Note: the PDK is modified. The flow below ran on ASAP7 with modified .lib files, in which the cells' delays, pin capacitances and power were randomly rescaled. The results are therefore not those of the original ASAP7. The other PDK files (.lef, .gds, wire RC) are unchanged.

==> src/rtl/dds_freq_meter.sv <==
`default_nettype none
// ============================================================================
// Module : dds_freq_meter
// Counts sys_clk cycles over N mid-scale rising crossings of a sampled
// waveform, then divides to the equivalent 32-bit DDS frequency word.
// Option : define FREQ_METER_SIGNED_EN for two's-complement din (threshold 0).
// Rev    : 1.0
// ============================================================================
module dds_freq_meter #(
    parameter int CNT_W = 24,
    parameter int HYST  = 16,
    parameter int MID   = 2048
) (
    input  logic             sys_clk,
    input  logic             rst_n,
    input  logic             start,
    input  logic [7:0]       num_periods,
    input  logic [11:0]      din,
    input  logic             din_valid,
    output logic             busy,
    output logic             done,
    output logic             timeout,
    output logic [CNT_W-1:0] period_cnt,
    output logic [31:0]      fword_est
);
    localparam int               DIV_BITS   = 40;
    localparam logic [5:0]       c_DIV_END  = 6'(DIV_BITS);
    localparam logic [CNT_W-1:0] c_CNT_LAST = {{(CNT_W-1){1'b1}}, 1'b0};

    typedef enum logic [2:0] {
        S_IDLE       = 3'd0,
        S_WAIT_FIRST = 3'd1,
        S_MEASURE    = 3'd2,
        S_DIVIDE     = 3'd3,
        S_DONE       = 3'd4
    } state_t;

    state_t              r_state;
    logic                r_armed;
    logic [CNT_W-1:0]    r_cnt;
    logic [7:0]          r_n;
    logic [7:0]          r_left;
    logic [5:0]          r_it;
    logic [CNT_W-1:0]    r_drem;
    logic [DIV_BITS-1:0] r_dq;

    logic                w_below;
    logic                w_above;
    logic                w_cross;
    logic                w_tmo;
    logic [CNT_W:0]      w_trial;
    logic                w_fit;
    logic [CNT_W-1:0]    w_diff;
    logic [31:0]         w_fword;

`ifdef FREQ_METER_SIGNED_EN
    localparam logic signed [12:0] c_ARM_LVL = 13'(-HYST);
    assign w_below = $signed({din[11], din}) < c_ARM_LVL;
    assign w_above = ~din[11];
`else
    localparam logic [12:0] c_ARM_LVL = 13'(MID - HYST);
    localparam logic [12:0] c_MID     = 13'(MID);
    assign w_below = {1'b0, din} < c_ARM_LVL;
    assign w_above = {1'b0, din} >= c_MID;
`endif

    assign w_cross = din_valid & r_armed & w_above;
    assign w_tmo   = (r_cnt == c_CNT_LAST);

    // Restoring divider: the remainder stays below the divisor, so the
    // low CNT_W bits of the subtraction are exact.
    assign w_trial = {r_drem, r_dq[DIV_BITS-1]};
    assign w_fit   = (w_trial >= {1'b0, period_cnt});
    assign w_diff  = w_trial[CNT_W-1:0] - period_cnt;
    assign w_fword = (|r_dq[DIV_BITS-1:32]) ? 32'hFFFF_FFFF : r_dq[31:0];

    always_ff @(posedge sys_clk or negedge rst_n) begin
        if (!rst_n) begin
            r_state    <= S_IDLE;
            r_armed    <= 1'b0;
            r_cnt      <= '0;
            r_n        <= 8'd0;
            r_left     <= 8'd0;
            r_it       <= 6'd0;
            r_drem     <= '0;
            r_dq       <= '0;
            busy       <= 1'b0;
            done       <= 1'b0;
            timeout    <= 1'b0;
            period_cnt <= '0;
            fword_est  <= 32'd0;
        end else begin
            case (r_state)
                S_IDLE: begin
                    if (start) begin
                        r_n     <= (num_periods == 8'd0) ? 8'd1 : num_periods;
                        r_armed <= 1'b0;
                        r_cnt   <= '0;
                        timeout <= 1'b0;
                        busy    <= 1'b1;
                        r_state <= S_WAIT_FIRST;
                    end
                end
                S_WAIT_FIRST: begin
                    if (w_cross) begin
                        r_armed <= 1'b0;
                    end else if (din_valid && w_below) begin
                        r_armed <= 1'b1;
                    end
                    if (w_cross) begin
                        r_cnt   <= '0;
                        r_left  <= r_n;
                        r_state <= S_MEASURE;
                    end else if (w_tmo) begin
                        timeout    <= 1'b1;
                        period_cnt <= '0;
                        fword_est  <= 32'd0;
                        done       <= 1'b1;
                        busy       <= 1'b0;
                        r_state    <= S_DONE;
                    end else begin
                        r_cnt <= r_cnt + 1'b1;
                    end
                end
                S_MEASURE: begin
                    if (w_cross) begin
                        r_armed <= 1'b0;
                    end else if (din_valid && w_below) begin
                        r_armed <= 1'b1;
                    end
                    if (w_cross && (r_left == 8'd1)) begin
                        period_cnt <= r_cnt + 1'b1;
                        r_drem     <= '0;
                        r_dq       <= {r_n, 32'd0};
                        r_it       <= 6'd0;
                        r_state    <= S_DIVIDE;
                    end else if (w_tmo) begin
                        timeout    <= 1'b1;
                        period_cnt <= '0;
                        fword_est  <= 32'd0;
                        done       <= 1'b1;
                        busy       <= 1'b0;
                        r_state    <= S_DONE;
                    end else begin
                        r_cnt <= r_cnt + 1'b1;
                        if (w_cross) begin
                            r_left <= r_left - 1'b1;
                        end
                    end
                end
                S_DIVIDE: begin
                    // 40 quotient-bit cycles followed by one result-commit cycle.
                    if (r_it == c_DIV_END) begin
                        fword_est <= w_fword;
                        done      <= 1'b1;
                        busy      <= 1'b0;
                        r_state   <= S_DONE;
                    end else begin
                        r_it   <= r_it + 1'b1;
                        r_drem <= w_fit ? w_diff : w_trial[CNT_W-1:0];
                        r_dq   <= {r_dq[DIV_BITS-2:0], w_fit};
                    end
                end
                S_DONE: begin
                    done    <= 1'b0;
                    r_state <= S_IDLE;
                end
                default: begin
                    r_state <= S_IDLE;
                end
            endcase
        end
    end

endmodule
`default_nettype wire

==> config.mk <==
export PLATFORM = asap7
export DESIGN_NAME = dds_freq_meter
export DESIGN_NICKNAME = d
export VERILOG_FILES = /design/src/rtl/dds_freq_meter.sv
export SDC_FILE = /design/constraint.sdc
export NUM_CORES = 1
export LEC_CHECK = 0
export BUFFER_PORTS_ARGS = -buffer_cell BUFx2_ASAP7_75t_R
export CORE_AREA = 1 1 18.6 18.8
export CORNER = TC
export CTS_CLUSTER_SIZE = 30
export DETAILED_ROUTE_END_ITERATION = 6
export DIE_AREA = 0 0 19.6 19.8
export PLACE_DENSITY = 0.81
export SYNTH_ARGS = -nofsm -noshare
export SYNTH_HDL_FRONTEND = slang
export SYNTH_SLANG_ARGS = --single-unit
export TC_NLDM_LIB_FILES = /design/modified/asap7sc7p5t_AO_RVT_TT_nldm_211120.lib /design/modified/asap7sc7p5t_INVBUF_RVT_TT_nldm_220122.lib /design/modified/asap7sc7p5t_OA_RVT_TT_nldm_211120.lib /design/modified/asap7sc7p5t_SIMPLE_RVT_TT_nldm_211120.lib /design/modified/asap7sc7p5t_SEQ_RVT_TT_nldm_220123.lib
==> constraint.sdc <==
# times in ps, capacitances in fF
create_clock -name sys_clk -period 1010 [get_ports sys_clk]
set_input_delay 101 -clock sys_clk [delete_from_list [all_inputs] [get_ports sys_clk]]
set_output_delay 101 -clock sys_clk [all_outputs]
set_load 1 [all_outputs]
==> asap7_excerpts/config.mk <==
# Excerpt of asap7/config.mk
# The design's config.mk overrides what is set with ?=.
export DONT_USE_CELLS          = *x1p*_ASAP7* *xp*_ASAP7*
export DONT_USE_CELLS          += SDF* ICG*
export MIN_ROUTING_LAYER       ?= M2
export MIN_CLK_ROUTING_LAYER   ?= M4
export MAX_ROUTING_LAYER       ?= M7
==> asap7_excerpts/tech.lef <==
# Excerpt of asap7/lef/asap7_tech_1x_201209.lef
LAYER M2
  TYPE ROUTING ;
  DIRECTION HORIZONTAL ;
  WIDTH 0.018 ;
  PITCH 0.045 0.036 ;
END M2
LAYER M3
  TYPE ROUTING ;
  DIRECTION VERTICAL ;
  PITCH 0.036 ;
  WIDTH 0.018 ;
END M3
LAYER M4
  TYPE ROUTING ;
  DIRECTION HORIZONTAL ;
  PITCH 0.048 ;
  WIDTH 0.024 ;
END M4
LAYER M5
  TYPE ROUTING ;
  DIRECTION VERTICAL ;
  PITCH 0.048 ;
  WIDTH 0.024 ;
END M5
LAYER M6
  TYPE ROUTING ;
  DIRECTION HORIZONTAL ;
  PITCH 0.064 ;
  WIDTH 0.032 ;
END M6
LAYER M7
  TYPE ROUTING ;
  DIRECTION VERTICAL ;
  PITCH 0.064 ;
  WIDTH 0.032 ;
  TYPE ROUTING ;
  DIRECTION VERTICAL ;
END M7
# Excerpt of asap7/lef/asap7sc7p5t_28_R_1x_220121a.lef
SITE asap7sc7p5t
  CLASS CORE ;
  SIZE 0.054 BY 0.270 ;
END asap7sc7p5t
==> asap7_excerpts/setRC.tcl <==
# Excerpt of asap7/setRC.tcl
# Resistance in kohm and capacitance in fF, per um of wire. Final timing uses extracted values instead.
set_layer_rc -layer M2 -resistance 4.62311E-02 -capacitance 1.84542E-01
set_layer_rc -layer M3 -resistance 3.63251E-02 -capacitance 1.53955E-01
set_layer_rc -layer M4 -resistance 2.03083E-02 -capacitance 1.89434E-01
set_layer_rc -layer M5 -resistance 1.93005E-02 -capacitance 1.71593E-01
set_layer_rc -layer M6 -resistance 1.18619E-02 -capacitance 1.76146E-01
set_layer_rc -layer M7 -resistance 1.25311E-02 -capacitance 1.47030E-01
set_wire_rc -signal -resistance 3.23151E-02 -capacitance 1.73323E-01
set_wire_rc -clock -resistance 5.13971E-02 -capacitance 1.44549E-01
==> asap7_excerpts/modified/cells.lib <==
/* Modified .lib (not the original ASAP7 values) */
/* Excerpt of the modified library that the flow read. Cells: for some kinds of gate, the type with
   the most instances after synthesis of run 1. It also covers part of the worst setup path after
   layout of run 1. Delay tables are given for some arcs of that path, cut to the rows and columns
   near its slews and loads. Of an arc's conditions, only those that set its delay on the path are
   kept. The other tables are samples, cut to their first index points. All files have the units and
   conditions of the first. Everything else is left out. */
/* /design/modified/asap7sc7p5t_AO_RVT_TT_nldm_211120.lib (modified) */
library (asap7sc7p5t_AO_RVT_TT_nldm_211120) {
  delay_model : table_lookup;
  capacitive_load_unit (1,ff);
  leakage_power_unit : "1pW";
  time_unit : "1ps";
  voltage_unit : "1V";
  nom_voltage : 0.7;
  lu_table_template (delay_template_7x7_x1) {
    variable_1 : input_net_transition;
    variable_2 : total_output_net_capacitance;
  }
  cell (AO21x1_ASAP7_75t_R) {
    area : 0.08748;
    leakage_power () {
      value : 126.186;
    }
    pin (Y) {
      direction : output;
      function : "(A1 * A2) + (B)";
      max_capacitance : 46.08;
    }
    pin (A1) {
      direction : input;
      capacitance : 0.489302;
    }
    pin (A2) {
      direction : input;
      capacitance : 0.501618;
    }
    pin (B) {
      direction : input;
      capacitance : 0.502249;
    }
  }
  cell (AOI21x1_ASAP7_75t_R) {
    area : 0.11664;
    pin (Y) {
      direction : output;
      function : "(!A1 * !B) + (!A2 * !B)";
      max_capacitance : 23.04;
      timing () {
        related_pin : "B";
        timing_sense : negative_unate;
        timing_type : combinational;
        when : "(A1 * !A2)";
        cell_fall (delay_template_7x7_x1) {
          index_1 ("20, 40");
          index_2 ("0.36, 0.72");
          values ( \
            "13.4795, 15.6989", \
            "17.5913, 20.5839" \
          );
        }
      }
    }
    pin (A1) {
      direction : input;
      capacitance : 0.979018;
    }
    pin (A2) {
      direction : input;
      capacitance : 0.847694;
    }
    pin (B) {
      direction : input;
      capacitance : 0.998246;
    }
  }
}
/* /design/modified/asap7sc7p5t_INVBUF_RVT_TT_nldm_220122.lib (modified) */
library (asap7sc7p5t_INVBUF_RVT_TT_nldm_211120) {
  lu_table_template (delay_template_7x7_x1) {
    variable_1 : input_net_transition;
    variable_2 : total_output_net_capacitance;
  }
  cell (BUFx2_ASAP7_75t_R) {
    area : 0.0729;
    leakage_power () {
      value : 301.501;
    }
    pin (Y) {
      direction : output;
      function : "A";
      max_capacitance : 92.16;
      timing () {
        related_pin : "A";
        timing_sense : positive_unate;
        timing_type : combinational;
        cell_rise (delay_template_7x7_x1) {
          index_1 ("5, 10, 20");
          index_2 ("1.44, 2.88, 5.76");
          values ( \
            "21.0811, 25.2085, 32.646", \
            "23.294, 27.3347, 34.9085", \
            "27.3155, 31.3834, 38.7882" \
          );
        }
      }
    }
    pin (A) {
      direction : input;
      capacitance : 0.480851;
    }
  }
  cell (INVx1_ASAP7_75t_R) {
    area : 0.04374;
    leakage_power () {
      value : 113.573;
    }
    pin (Y) {
      direction : output;
      function : "!A";
      max_capacitance : 46.08;
      timing () {
        related_pin : "A";
        timing_sense : negative_unate;
        timing_type : combinational;
        cell_rise (delay_template_7x7_x1) {
          index_1 ("10, 20, 40");
          index_2 ("11.52, 23.04");
          values ( \
            "66.8739, 125.806", \
            "71.5543, 130.658", \
            "81.2669, 140.137" \
          );
        }
      }
    }
    pin (A) {
      direction : input;
      capacitance : 0.607529;
    }
  }
}
/* /design/modified/asap7sc7p5t_OA_RVT_TT_nldm_211120.lib (modified) */
library (asap7sc7p5t_OA_RVT_TT_nldm_211120) {
  lu_table_template (delay_template_7x7_x1) {
    variable_1 : input_net_transition;
    variable_2 : total_output_net_capacitance;
  }
  power_lut_template (power_template_7x7_x1) {
    variable_1 : input_transition_time;
    variable_2 : total_output_net_capacitance;
  }
  cell (OAI21x1_ASAP7_75t_R) {
    area : 0.11664;
    leakage_power () {
      value : 239.545;
    }
    pin (Y) {
      direction : output;
      function : "(!A1 * !A2) + (!B)";
      max_capacitance : 46.08;
      timing () {
        related_pin : "A1";
        timing_sense : negative_unate;
        timing_type : combinational;
        cell_rise (delay_template_7x7_x1) {
          index_1 ("5, 10");
          index_2 ("0.72, 1.44, 2.88");
          values ( \
            "8.47191, 10.8087, 15.4465", \
            "9.71585, 12.0761, 16.7432" \
          );
        }
      }
      internal_power () {
        related_pin : "B";
        when : "(!A1 * A2)";
        rise_power (power_template_7x7_x1) {
          index_1 ("5, 10");
          index_2 ("0.72, 1.44");
          values ( \
            "0.20741, 0.209637", \
            "0.201368, 0.205403" \
          );
        }
      }
    }
    pin (A1) {
      direction : input;
      capacitance : 1.22364;
    }
    pin (A2) {
      direction : input;
      capacitance : 1.04775;
    }
    pin (B) {
      direction : input;
      capacitance : 1.37576;
    }
  }
}
/* /design/modified/asap7sc7p5t_SIMPLE_RVT_TT_nldm_211120.lib (modified) */
library (asap7sc7p5t_SIMPLE_RVT_TT_nldm_211120) {
  lu_table_template (delay_template_7x7_x1) {
    variable_1 : input_net_transition;
    variable_2 : total_output_net_capacitance;
  }
  power_lut_template (power_template_7x7_x1) {
    variable_1 : input_transition_time;
    variable_2 : total_output_net_capacitance;
  }
  cell (AND2x2_ASAP7_75t_R) {
    area : 0.08748;
    leakage_power () {
      value : 149.786;
    }
    pin (Y) {
      direction : output;
      function : "(A * B)";
      max_capacitance : 92.16;
    }
    pin (A) {
      direction : input;
      capacitance : 0.45916;
    }
    pin (B) {
      direction : input;
      capacitance : 0.500006;
    }
  }
  cell (AND3x1_ASAP7_75t_R) {
    area : 0.08748;
    pin (Y) {
      direction : output;
      function : "(A * B * C)";
      max_capacitance : 46.08;
      timing () {
        related_pin : "A";
        timing_sense : positive_unate;
        timing_type : combinational;
        cell_rise (delay_template_7x7_x1) {
          index_1 ("80, 160, 320");
          index_2 ("0.72, 1.44, 2.88");
          values ( \
            "44.2819, 48.8119, 56.5913", \
            "55.2572, 59.9494, 67.8275", \
            "70.2803, 75.4411, 83.7314" \
          );
        }
      }
    }
    pin (A) {
      direction : input;
      capacitance : 0.560267;
    }
    pin (B) {
      direction : input;
      capacitance : 0.525364;
    }
    pin (C) {
      direction : input;
      capacitance : 0.524675;
    }
  }
  cell (MAJx2_ASAP7_75t_R) {
    area : 0.13122;
    leakage_power () {
      value : 261.533;
    }
    pin (Y) {
      direction : output;
      function : "(A * B) + (A * C) + (B * C)";
      max_capacitance : 92.16;
      timing () {
        related_pin : "C";
        timing_sense : positive_unate;
        timing_type : combinational;
        when : "(!A * B)";
        cell_fall (delay_template_7x7_x1) {
          index_1 ("80, 160");
          index_2 ("1.44, 2.88, 5.76");
          values ( \
            "38.8378, 42.065, 47.3828", \
            "48.2327, 51.7854, 57.3145" \
          );
        }
      }
    }
    pin (A) {
      direction : input;
      capacitance : 0.513951;
    }
    pin (B) {
      direction : input;
      capacitance : 0.969831;
    }
    pin (C) {
      direction : input;
      capacitance : 0.824749;
    }
  }
  cell (NAND2x1_ASAP7_75t_R) {
    area : 0.08748;
    leakage_power () {
      value : 134.116;
    }
    pin (Y) {
      direction : output;
      function : "(!A) + (!B)";
      max_capacitance : 46.08;
      timing () {
        related_pin : "A";
        timing_sense : negative_unate;
        timing_type : combinational;
        cell_rise (delay_template_7x7_x1) {
          index_1 ("5, 10");
          index_2 ("0.72, 1.44");
          values ( \
            "10.0658, 12.9411", \
            "11.7297, 14.6994" \
          );
        }
      }
    }
    pin (A) {
      direction : input;
      capacitance : 1.0694;
    }
    pin (B) {
      direction : input;
      capacitance : 1.06956;
    }
  }
  cell (NOR2x1_ASAP7_75t_R) {
    area : 0.08748;
    leakage_power () {
      value : 90.2691;
    }
    pin (Y) {
      direction : output;
      function : "(!A * !B)";
      max_capacitance : 46.08;
      timing () {
        related_pin : "A";
        timing_sense : negative_unate;
        timing_type : combinational;
        cell_rise (delay_template_7x7_x1) {
          index_1 ("5, 10, 20");
          index_2 ("0.72, 1.44");
          values ( \
            "14.6239, 19.0447", \
            "16.9931, 21.4488", \
            "20.7547, 25.7128" \
          );
        }
      }
    }
    pin (A) {
      direction : input;
      capacitance : 1.07146;
    }
    pin (B) {
      direction : input;
      capacitance : 1.08838;
    }
  }
  cell (OR3x1_ASAP7_75t_R) {
    area : 0.08748;
    leakage_power () {
      value : 175.84;
    }
    pin (Y) {
      direction : output;
      function : "(A) + (B) + (C)";
      max_capacitance : 46.08;
    }
    pin (A) {
      direction : input;
      capacitance : 0.751216;
    }
    pin (B) {
      direction : input;
      capacitance : 0.702389;
    }
    pin (C) {
      direction : input;
      capacitance : 0.702752;
    }
  }
  cell (OR5x1_ASAP7_75t_R) {
    area : 0.11664;
    pin (Y) {
      direction : output;
      function : "(A) + (B) + (C) + (D) + (E)";
      max_capacitance : 46.08;
      timing () {
        related_pin : "C";
        timing_sense : positive_unate;
        timing_type : combinational;
        cell_fall (delay_template_7x7_x1) {
          index_1 ("20, 40");
          index_2 ("5.76, 11.52, 23.04");
          values ( \
            "100.562, 130.151, 185.077", \
            "106.133, 135.704, 190.696" \
          );
        }
      }
    }
    pin (A) {
      direction : input;
      capacitance : 0.656159;
    }
    pin (B) {
      direction : input;
      capacitance : 0.596477;
    }
    pin (C) {
      direction : input;
      capacitance : 0.594368;
    }
    pin (D) {
      direction : input;
      capacitance : 0.595168;
    }
    pin (E) {
      direction : input;
      capacitance : 0.642549;
    }
  }
  cell (TIEHIx1_ASAP7_75t_R) {
    area : 0.04374;
    leakage_power () {
      value : 1.46431;
    }
    pin (H) {
      direction : output;
      function : "1";
    }
  }
  cell (XNOR2x2_ASAP7_75t_R) {
    area : 0.16038;
    leakage_power () {
      value : 428.132;
    }
    pin (Y) {
      direction : output;
      function : "(A * B) + (!A * !B)";
      max_capacitance : 92.16;
      timing () {
        related_pin : "A";
        timing_sense : positive_unate;
        timing_type : combinational;
        when : "B";
        cell_rise (delay_template_7x7_x1) {
          index_1 ("5, 10, 20");
          index_2 ("1.44, 2.88, 5.76");
          values ( \
            "32.1755, 37.6056, 46.9308", \
            "33.872, 39.3013, 48.6284", \
            "37.1752, 42.5866, 51.8789" \
          );
        }
      }
      internal_power () {
        related_pin : "B";
        when : "!A";
        rise_power (power_template_7x7_x1) {
          index_1 ("5, 10");
          index_2 ("1.44, 2.88, 5.76");
          values ( \
            "0.33299, 0.33832, 0.343557", \
            "0.330298, 0.335407, 0.340452" \
          );
        }
      }
    }
    pin (A) {
      direction : input;
      capacitance : 1.17691;
    }
    pin (B) {
      direction : input;
      capacitance : 1.13782;
    }
  }
}
/* /design/modified/asap7sc7p5t_SEQ_RVT_TT_nldm_220123.lib (modified) */
library (asap7sc7p5t_SEQ_RVT_TT_nldm_220123) {
  lu_table_template (delay_template_7x7) {
    variable_1 : input_net_transition;
    variable_2 : total_output_net_capacitance;
  }
  power_lut_template (passive_power_template_7x1) {
    variable_1 : input_transition_time;
  }
  cell (DFFASRHQNx1_ASAP7_75t_R) {
    area : 0.37908;
    leakage_power () {
      value : 291.441;
    }
    pin (QN) {
      direction : output;
      function : "IQN";
      max_capacitance : 46.08;
      timing () {
        related_pin : "CLK";
        timing_sense : non_unate;
        timing_type : rising_edge;
        cell_fall (delay_template_7x7) {
          index_1 ("10, 20, 40");
          index_2 ("5.76, 11.52, 23.04");
          values ( \
            "114.501, 144.552, 198.446", \
            "119.175, 149.229, 203.125", \
            "127.059, 157.134, 210.988" \
          );
        }
      }
    }
    pin (CLK) {
      direction : input;
      capacitance : 0.425867;
      internal_power () {
        when : "(!D * !RESETN * !SETN * !QN)";
        rise_power (passive_power_template_7x1) {
          index_1 ("5, 10");
          values ( \
            "0.165549, 0.163747" \
          );
        }
      }
    }
    pin (D) {
      direction : input;
      capacitance : 0.516745;
    }
    pin (RESETN) {
      direction : input;
      capacitance : 0.680607;
    }
    pin (SETN) {
      direction : input;
      capacitance : 0.993094;
    }
    ff (IQN,IQNN) {
      clear : "!SETN";
      clocked_on : "CLK";
      next_state : "!D";
      preset : "!RESETN";
    }
  }
}
# results with the modified .lib
### Cells and area after synthesis of run 1, for the excerpt's cell types

Instances and area:

| cell type | number | area of all instances (sq um) |
|---|---|---|
| DFFASRHQNx1 | 173 | 65.581 |
| INVx1 | 115 | 5.030 |
| BUFx2 | 88 | 6.415 |
| XNOR2x2 | 74 | 11.868 |
| OAI21x1 | 69 | 8.048 |
| AO21x1 | 66 | 5.774 |
| AND2x2 | 48 | 4.199 |
| OR3x1 | 48 | 4.199 |
| AOI21x1 | 40 | 4.666 |
| AND3x1 | 35 | 3.062 |
| NAND2x1 | 29 | 2.537 |
| NOR2x1 | 23 | 2.012 |
| MAJx2 | 15 | 1.968 |
| OR5x1 | 4 | 0.467 |
| TIEHIx1 | 1 | 0.044 |
| types not in the excerpt (24) | 210 | 26.346 |
| all cells | 1038 | 152.215 |

### Slew, load and delay along the final worst setup path of run 1

Extracted parasitics: loads include the wires, and delays are computed at the effective capacitance, not at the whole load.

| start of the path | value |
|---|---|
| path kind | reg2reg |
| clock arrival at the launching flip-flop | 104.6 ps |

Arc by arc:

| cell type | pins | edges | input wire delay (ps) | input slew (ps) | fanout | output load (fF) | arc delay (ps) | output arrival (ps) |
|---|---|---|---|---|---|---|---|---|
| DFFASRHQNx1 | CLK -> QN | rise -> fall | 0.0 | 20.9 | 6 | 6.00 | 120.5 | 225.2 |
| OR4x1 | C -> Y | fall -> fall | 0.6 | 82.5 | 1 | 0.82 | 71.6 | 297.4 |
| OR5x1 | E -> Y | fall -> fall | 0.1 | 22.6 | 1 | 0.75 | 70.6 | 368.0 |
| OR5x1 | E -> Y | fall -> fall | 0.1 | 24.7 | 1 | 0.83 | 71.8 | 439.8 |
| OR5x1 | C -> Y | fall -> fall | 0.1 | 25.6 | 9 | 8.41 | 114.4 | 554.3 |
| MAJx2 | C -> Y | fall -> fall | 2.7 | 105.2 | 1 | 0.78 | 40.3 | 597.2 |
| OR3x1 | C -> Y | fall -> fall | 0.1 | 10.5 | 2 | 1.29 | 46.1 | 643.4 |
| INVx1 | A -> Y | fall -> rise | 0.0 | 23.9 | 33 | 20.43 | 111.9 | 755.4 |
| AND3x1 | A -> Y | rise -> rise | 4.5 | 255.3 | 1 | 1.02 | 66.3 | 826.2 |
| AOI21x1 | B -> Y | rise -> fall | 0.0 | 23.5 | 1 | 0.65 | 16.1 | 842.3 |

| end of the path | value |
|---|---|
| arrival time | 842.3 ps |
| data required time | 1102.1 ps |
| path slack | 259.8 ps |

# results with the modified .lib
==> results of run 1 <==
-- what timing repair did --
action,CTS,global route
hold buffers,0,1
endpoints found under the hold margin,0,6
setup buffers,0,0
-- state kept, by name, indices dropped and copies added, names as in the netlist --
| signal | count |
|---|---|
| timeout | 1 |
| done | 1 |
| period_cnt | 24 |
| r_n | 8 |
| r_drem | 24 |
| r_state | 3 |
| r_it | 6 |
| busy | 1 |
| r_left | 8 |
| r_cnt | 24 |
| r_armed | 1 |
| fword_est | 32 |
| r_dq | 40 |
-- per-layer routing --
| metal | wire length, um | global-route usage (%) |
|---|---|---|
| M2 | 991 | 20.18 |
| M3 | 1405 | 18.07 |
| M4 | 253 | 1.858 |
| M5 | 80 | 2.385 |
| M6 | 0 | 0 |
| M7 | 0 | 0 |
-- stage by stage --
step                power (uW)  instances  setup WS [ps]
global placement         566.5       1336          270.0
detailed placement       574.4       1336          264.6
finish                   707.9       1369          259.8
CTS                      710.3       1368          261.7
global route             739.7       1369          235.7
floorplan                525.6       1210          316.8
-- worst min-delay path by stage --
stage | cells past startpoint | startpoint | slack [ps] | end
4_1_cts | 1 | rst_n | 2 | r_left[4]
5_1_grt | 2 | num_periods[2] | 13 | r_n[2]
2_1_floorplan | 0 | rst_n | 72 | busy
6_report | 2 | rst_n | 17 | r_left[4]
3_5_place_dp | 1 | r_dq[31] | 76 | r_dq[31]
3_3_place_gp | 1 | r_dq[31] | 75 | r_dq[31]
-- cell usage in the layout (no fill, tap or decap), drive strengths merged, types with 14 or more instances in the layout --
cell type,synthesis,routed
AOI21,40,40
OA211,40,40
AND2,48,48
DFFASRHQN,173,173
TIEHI,1,173
OAI22,35,35
OR3,54,54
AO22,19,19
NAND2,29,29
MAJ,15,15
AO21,66,66
BUF,91,108
OR2,14,14
OAI21,69,69
AND3,35,35
XNOR2,76,76
OA21,36,36
INV,115,123
NOR2,23,23
-- area by class of cell --
class / count / area, um2
clock inverters: 12 / 2.114
clock buffers: 20 / 4.039
repair buffers: 88 / 6.648
tie cells: 173 / 7.567
well taps: 130 / 3.791
multi-input cells: 658 / 74.78
fillers: 1483 / 138.5
inverters: 115 / 5.030
flip-flops and latches: 173 / 65.58
-- worst max-delay path, cell delays in order, from the launching register on --
cell,delay [ps]
DFFASRHQNx1,121
OR4x1,72
OR5x1,71
OR5x1,72
OR5x1,114
MAJx2,40
OR3x1,46
INVx1,112
AND3x1,66
AOI21x1,16
-- where the power goes --
| part | internal [uW] | switching, uW |
|---|---|---|
| registers | 179 | 92.2 |
| clock network | 55.1 | 81.3 |
| logic | 121 | 178 |
-- cells by family after synthesis --
family	Yosys count	share of synthesized area (%)
simple gates	230	13.93
compound gates	333	25.42
buf+inv	206	7.768
fa+ha+maj	16	1.427
xor+xnor	79	8.343
flops	173	43.08
other cells	1	0.02874
==> summary.txt, run 1 <==
Grt ovf: 0
Top-area cell type share of the netlist area: 43.08%
CP Capture Type: flop
Prevailing post-synth register cell: DFFASRHQNx1
DRT antenna net count: 0
Reg-to-Reg Start: r_cnt[17]
# nets final: 1,251
Leak: 0.1992 uW
Ys Warns: 1
Vias per std cell: 7.394
Reg2reg end: fword_est[31]
Area Overhead vs Synth: 11.39%
Drt drc: 0
Insertion delay to the later sink of the worst-skew pair: 108 ps
Critical path peak fanout: 33
Die ar.: 388.1 um2
Die X: 19.60 um
Worst Setup EP: fword_est[31]
Fin crit share: 74.28%
Share of layout cells above drive strength 1: 29.86%
Core footprint: 308.0 um2
Post-layout util: 55.05%
H-tree depth: 4
Worst Skew: 9.664 ps
Max-slew violations: 0
Fin crit period: 750.2 ps
Die Ht: 19.80 um
GP Congestion: 0.5446
Routed vias: 10,120
Starting Density: 49.42%
Num rows: 65
Final setup viols: 0
Worst Setup Start Kind: flop
TritonCTS Buffers: 17
Hold WC Path Type: input port to asynchronous set/reset pin
Clock transition at path regs: 24 ps
Top post-synthesis cells by count: DFFASRHQNx1, INVx1, BUFx2, XNOR2x2, OAI21x1
Ant diodes: 0
Mapped Cells: 1,038
Top cells by area, synth: DFFASRHQNx1, XNOR2x2, OAI21x1, BUFx2, AO21x1
Final instance area: 169.6 um2
Sum of negative setup slack: 0 ps
Hold_ws: 16.51 ps
Register area share after synthesis: 43.08%
Detailed placer's ending HPWL: 1.919 mm
Pre-Repair DR Iteration Count: 4
Top-count cell post-synth: DFFASRHQNx1
CTS Sinks: 173
Clk buf depth: 2
TritonCTS clock tree: done
Synthesis-stage register bit count: 173
Post-CTS resize count: 0
Arr. time, crit path: 842 ps
Reg2Reg Depth: 9
First-pass GRT wire length: 4.451 mm
Start point of the critical path: r_cnt[17]
DRT Wirelength: 2.730 mm
Fmax: 1.333 GHz
Outcome: finished clean
Dpl cell area: 163.3 um2
Worst Path Required: 1102 ps
Number of port buffers: 78
Max IR drop VDD: 1386 uV
Cell Pwr Density: 4175 nW/um2
Least-Margin Pin Slew: 274.0 ps
Synthesized area per cell: 0.1466 um2
Ys async rst share: 100.0%
DR WL/cell: 1.994 um
Iteration-0 DRC Markers: 303
Fin. Hold Viols: 0
Critical path class: flop to flop
Tot GR Track Use: 8.700%
Synth area leader: DFFASRHQNx1
Vias in the first global route: 9,138
Flop-to-flop setup slack: 260 ps
Max_slew headroom: 14.38%
Syn Std Cell Area: 152.2 um2
Synth unique cells: 39
Largest net degree at the start of global routing: 113
RSZ-0062 raised after global routing: no
Root Driver: BUFx4
Max Cap Viol: 0
# IOs: 83
No activity file was read; power rests on OpenSTA's default activity.
==> run 2, diff against run 1 <==
- clock period: 1010 -> 780 ps (I/O delays scaled with it)
# results with the modified .lib
==> run 2 against run 1 <==
Global-route usage grew 0.11 points. Clock power grew 39%. First-iteration DRC count grew 45%. Setup slack lost 190 ps. Hold slack lost 13 ps. Non-clock buffer count grew 12. Sequential power grew 28%. Largest power group unchanged.
==> summary.txt, run 2 (synthesized netlist as in run 1, its figures left out) <==
Outcome: finished clean
Die ar.: 388.1 um2 (unchanged)
CP max-delay cell: DFFASRHQNx1
Area Overhead vs Synth: 12.48%
Routed vias: 10,180 (+0.51%)
Worst Skew: 7.679 ps (-1.985 ps)
Insertion delay to the later sink of the worst-skew pair: 106 ps (-2 ps)
Clk buf depth: 2 (unchanged)
Most frequent cells in the layout: DFFASRHQNx1, TIEHIx1, INVx1, BUFx2, XNOR2x2
Least-Margin Pin Slew: 279.4 ps (+5.379 ps)
Max Cap Viol: 0 (unchanged)
Fin crit share: 91.65% (+17 points)
P_int: 475.1 uW (+33%)
Final setup viols: 0 (unchanged)
Die Ht: 19.80 um (unchanged)
TritonCTS clock tree: done
Critical path class: flop to flop
Worst Setup Slack, final: 65.14 ps (-194.7 ps)
Pre-Repair DR Iteration Count: 4 (unchanged)
TritonCTS Buffers: 17 (unchanged)
Post-CTS resize count: 0 (unchanged)
DR WL M3: 1.423 mm (+1.3%)
Cells after DPL: 1,342 (+0.45%)
Largest registers: r_dq x40, fword_est x32
DR WL/cell: 1.994 um (about the same)
Num rows: 65 (unchanged)
CTS Sinks: 173 (unchanged)
Hold WC Path Type: input port to asynchronous set/reset pin
Combinational fraction of design power: 42.2% (-0.2 points)
Net Sw Frac: 48.97% (-0.73 points)
DRT Wirelength: 2.754 mm (+0.88%)
WL M2: 1.004 mm (+1.3%)
Arr. time, crit path: 792 ps (-51 ps)
Vias in the first global route: 9,181 (+0.47%)
Share of layout cells above drive strength 1: 30.54% (+0.67 points)
# IOs: 83 (unchanged)
Detailed placer's ending HPWL: 1.937 mm (+0.93%)
Iteration-0 DRC Markers: 438 (+45%)
Total chip power: 931.4 uW (+32%)
Max_slew headroom: 12.70% (-1.7 points)
Largest net degree at the start of global routing: 98 (-13%)
Sw power: 456.1 uW (+30%)
Post-place setup slack: 70.23 ps (-194.3 ps)
Vias per std cell: 7.368 (-0.36%)
Critical-path cell list: OR3x2 > OR2x6 > OR3x2 > OR2x6 > OR3x2 > OR3x2 > OR3x2 > OR3x2 > XNOR2x1 > OAI22x1
Fill cells: 1,449 (-2.3%)
Number of flip-flops in the largest register: 40 (unchanged)
Post-layout util: 55.59% (+0.54 points)
Starting Density: 49.42% (unchanged)
Clock Power Share: 20.3% (+1.0 points)
# nets final: 1,263 (+0.96%)
GP Congestion: 0.5421 (-0.46%)
DRT antenna net count: 0 (unchanged)
Worst Path Required: 857 ps (-245 ps)
Critical path peak fanout: 7 (-79%)
Fin. Hold Viols: 0 (unchanged)
Register with the most flip-flops: r_dq
Non-filler cells, final: 1,381 (+0.88%)
RSZ-0062 raised after global routing: no
Grt ovf: 0 (unchanged)
Worst path max stage delay: 103 ps (-17 ps)
Worst path bufs/invs: 0 (-1)
Top sig layer: M5
Max-slew violations: 0 (unchanged)
Cell Pwr Density: 5440 nW/um2 (+30%)
DR WL M4: 260 um (+2.8%)
Fin crit period: 714.9 ps (-35.34 ps)
Core footprint: 308.0 um2 (unchanged)
Leak: 0.2049 uW (+2.9%)
Sequential power share: 37.5% (-0.9 points)
Fmax: 1.399 GHz (+4.9%)
Top delay family on crit path: simple AND/OR/NAND/NOR gates
Max IR drop VDD: 1975 uV (+43%)
Clock transition at path regs: 23 ps (about the same)
Ant diodes: 0 (unchanged)
CP Capture Type: flop
Root Driver: BUFx4
First-pass GRT wire length: 4.532 mm (+1.8%)
Die X: 19.60 um (unchanged)
Tot GR Track Use: 8.810% (+0.11 points)
Drt drc: 0 (unchanged)
Number of port buffers: 78 (unchanged)
Worst Setup Start Kind: flop
H-tree depth: 4 (unchanged)
Critical path's most frequent cell: OR3x2
Sum of negative setup slack: 0 ps (unchanged)
[run 2: cell types whose count changed in the layout (fill, tap and decap cells not counted), sizes merged]
cell,previous run,this run
BUF,108,122
INV,123,121
[run 2: layout make-up]
cell class	instances	area, um2	area share, %
clock buffer	22	4.870	2.844
clock inverter	10	1.983	1.158
inverter	115	5.030	2.938
multi-input combinational	658	74.78	43.68
sequential	173	65.58	38.30
tap	130	3.791	2.214
tie	173	7.567	4.420
timing repair buffer	100	7.611	4.445
[run 2: metal layers]
layer,vias up,global-route usage [%]
M5,0,2.078
M2,5726,20.88
M4,65,1.908
M1,3768,-
M3,616,18.16
M6,0,0
M7,-,0
[run 2: what timing repair did]
action | CTS | global route
endpoints found under the hold margin | 81 | 5
setup buffers | 0 | 0
hold buffers | 6 | 1
[run 2: worst reg2reg max path: stages (launching register included)]
cell	delay, ps
DFFASRHQNx1	103
OR3x2	70
OR2x6	51
OR3x2	71
OR2x6	54
OR3x2	67
OR3x2	72
OR3x2	73
OR3x2	69
XNOR2x1	41
OAI22x1	15
[run 2: power groups by stage]
stage / Clock [uW] / Combinational [uW] / Sequential [uW]
after global routing: 199 / 418 / 357
final: 189 / 393 / 349
after floorplan: 0 / 364 / 316
after detailed placement: 0 / 392 / 353
after global placement: 0 / 386 / 350
after CTS: 191 / 394 / 349
[run 2: final timing paths]
check                                       to  slack [ps]  depth (start not counted)      startpoint
worst min register to register        r_dq[29]          77                          1        r_dq[29]
worst max register to register  period_cnt[23]          65                         10        r_cnt[2]
worst max-delay path            period_cnt[23]          65                         10        r_cnt[2]
max in group asynchronous           r_drem[15]         589                          4           rst_n
min in group sys_clk                    r_n[7]          19                          3  num_periods[7]
worst min-delay path                    r_n[3]           3                          3           rst_n
[run 2: stage by stage]
stage	cell area (um2)	hold slack (ps)
after floorplan	159.7	48.58
after global placement	163.9	74.29
after detailed placement	163.9	77.93
after CTS	171.1	1.222
after global routing	171.2	11.19
final	171.2	3.363
==> run 3, diff against run 2 <==
- BUFFER_PORTS_ARGS: -buffer_cell BUFx2_ASAP7_75t_R -> not set
- DONT_BUFFER_PORTS: not set -> 1
- PLACE_DENSITY: 0.81 -> 0.79
- RECOVER_POWER: not set -> 50
# results with the modified .lib
==> run 3 against run 2 <==
The run now ends with slew limit unresolved. Sequential cell count unchanged. Combinational power decreased by 3%. Register-to-register slack got worse by 5 ps. Clock-buffer cell count decreased by 4. Critical path depth unchanged. Design area decreased by 3.2%. Critical endpoint unchanged.
==> summary.txt, run 3 (synthesized netlist as in run 1, its figures left out) <==
Routed vias: 9,983 (-1.9%)
Vias per std cell: 7.609 (+3.3%)
Core footprint: 308.0 um2 (unchanged)
Critical path's most frequent cell: OR3x2
Num rows: 65 (unchanged)
Cell Pwr Density: 5454 nW/um2 (+0.26%)
Detailed placer's ending HPWL: 1.916 mm (-1.1%)
First-pass GRT wire length: 4.440 mm (-2.0%)
Worst path bufs/invs: 0 (unchanged)
Max Cap Viol: 0 (unchanged)
Fin. Hold Viols: 0 (unchanged)
Top delay family on crit path: simple AND/OR/NAND/NOR gates
CP Capture Type: flop
Fin crit share: 92.23% (+0.58 points)
Start point of the critical path: r_cnt[2]
Worst path max stage delay: 105 ps (+2 ps)
M4 usage: 2.370% (+0.46 points)
Most used routing layer: M2
Tot GR Track Use: 8.688% (-0.12 points)
Worst Setup Start Kind: flop
Max-slew violations: 147 (+147)
Clock transition at path regs: 24 ps (about the same)
Global routing usage on M2: 19.48% (-1.4 points)
Register with the most flip-flops: r_dq
Grt ovf: 0 (unchanged)
Drt drc: 0 (unchanged)
CP max-delay cell: DFFASRHQNx1
Worst Setup EP: period_cnt[23]
Ant diodes: 0 (unchanged)
Starting Density: 49.42% (unchanged)
# nets final: 1,194 (-5.5%)
Root Driver: BUFx4
# IOs: 83 (unchanged)
GP Congestion: 0.5458 (+0.68%)
Worst path depth: 10 (unchanged)
Sum of negative setup slack: 0 ps (unchanged)
Reg-to-Reg Start: r_cnt[2]
TritonCTS Buffers: 17 (unchanged)
Least-Margin Pin Slew: 448.9 ps (+169.5 ps)
Share of layout cells above drive strength 1: 26.48% (-4.1 points)
Max IR drop VDD: 1680 uV (-15%)
CTS Sinks: 173 (unchanged)
Final setup viols: 0 (unchanged)
Die ar.: 388.1 um2 (unchanged)
Iteration-0 DRC Markers: 290 (-34%)
TritonCTS clock tree: done
Clk buf depth: 2 (unchanged)
Hold_ws: 8.405 ps (+5.042 ps)
Max_slew headroom: -40.27% (-53 points)
Cts-stage hold buffer count: 15 (+9)
Number of flip-flops in the largest register: 40 (unchanged)
Worst Skew: 8.291 ps (+0.6125 ps)
DRT antenna net count: 0 (unchanged)
GRT M3 Usage: 18.46% (+0.30 points)
Number of port buffers: 0 (-100%)
Critical path class: flop to flop
Worst Path Required: 853 ps (-3 ps)
Critical-path cell list: OR3x2 > OR2x6 > OR3x2 > OR2x6 > OR3x2 > OR3x2 > OR3x2 > OR3x2 > XNOR2x1 > OAI22x1
Die Ht: 19.80 um (unchanged)
Hold WC Path Type: input port to flop
Fin crit period: 719.4 ps (+4.545 ps)
Flop-to-flop setup slack: 61 ps (-5 ps)
Setup Buffers After CTS: 0 (unchanged)
Die X: 19.60 um (unchanged)
Largest net degree at the start of global routing: 174 (+78%)
Reg2reg end: period_cnt[23]
Most frequent cells in the layout: DFFASRHQNx1, TIEHIx1, INVx1, XNOR2x2, OAI21x1
Insertion delay to the later sink of the worst-skew pair: 105 ps (about the same)
Arr. time, crit path: 793 ps (about the same)
DR WL/cell: 2.117 um (+6.1%)
Vias in the first global route: 8,968 (-2.3%)
Leak: 0.1858 uW (-9.3%)
DRT Wirelength: 2.777 mm (+0.84%)
Pre-Repair DR Iteration Count: 4 (unchanged)
Outcome: complete, but fails checks
H-tree depth: 4 (unchanged)
Area Overhead vs Synth: 8.832%
Largest registers: r_dq x40, fword_est x32
Critical path peak fanout: 7 (unchanged)
Reg2Reg Depth: 10 (unchanged)
Fmax: 1.390 GHz (-0.63%)
Violated checks: slew limit
RSZ-0062 raised after global routing: no
[run 3: changes by cell type in the layout (fill, tap and decap cells not counted)]
cell | previous run | this run
CKINVDCx6p67 | 3 | 4
INVx4 | 2 | 3
BUFx2 | 85 | 19
INVx2 | 0 | 1
BUFx6f | 1 | 0
CKINVDCx8 | 0 | 2
INVx6 | 2 | 0
BUFx24 | 3 | 0
BUFx3 | 14 | 12
INVx5 | 2 | 3
BUFx5 | 1 | 0
[run 3: worst min path at each step]
| stage | startpoint | to | slack (ps) | cells past startpoint |
|---|---|---|---|---|
| 2_1_floorplan | rst_n | busy | 49 | 0 |
| 3_3_place_gp | rst_n | r_drem[11] | 53 | 0 |
| 3_5_place_dp | rst_n | r_drem[11] | 53 | 0 |
| 4_1_cts | num_periods[2] | r_n[0] | 6 | 3 |
| 5_1_grt | num_periods[2] | r_n[0] | 0.9 | 3 |
| 6_report | num_periods[2] | r_n[0] | 8 | 3 |
[run 3: cell type report]
type	instances	area, um2
fill	1491	142.3
multi-input combinational	658	74.78
sequential	173	65.58
tie	173	7.567
inverter	115	5.030
tap	130	3.791
clock buffer	18	3.485
clock inverter	14	2.989
timing repair buffer	31	2.435
[run 3: power breakdown]
part           switching, uW  internal (uW)
clock network            109           65.6
registers                116            232
logic                    231            148
[run 3: metal layers]
metal | vias up | routed length, um
M4 | 73 | 268
M5 | 0 | 67
M7 | - | 0
M1 | 3630 | -
M6 | 0 | 0
M3 | 612 | 1460
M2 | 5668 | 980
[run 3: stage by stage]
stage,cells,utilization [%],power (uW),cell area (um2),setup WS (ps)
detailed placement,1261,51.23,722.2,157.8,69.64
floorplan,1210,-,680.5,159.7,86.75
CTS,1308,53.72,904.2,165.5,63.87
global route,1312,53.78,943.2,165.7,49.00
global placement,1261,51.23,713.0,157.8,75.12
finish,1312,53.78,903.5,165.7,60.59
[run 3: tightest hold or removal path: stages]
cell and delay [ps]:
OR4x1 17, AND3x1 29, AOI21x1 13
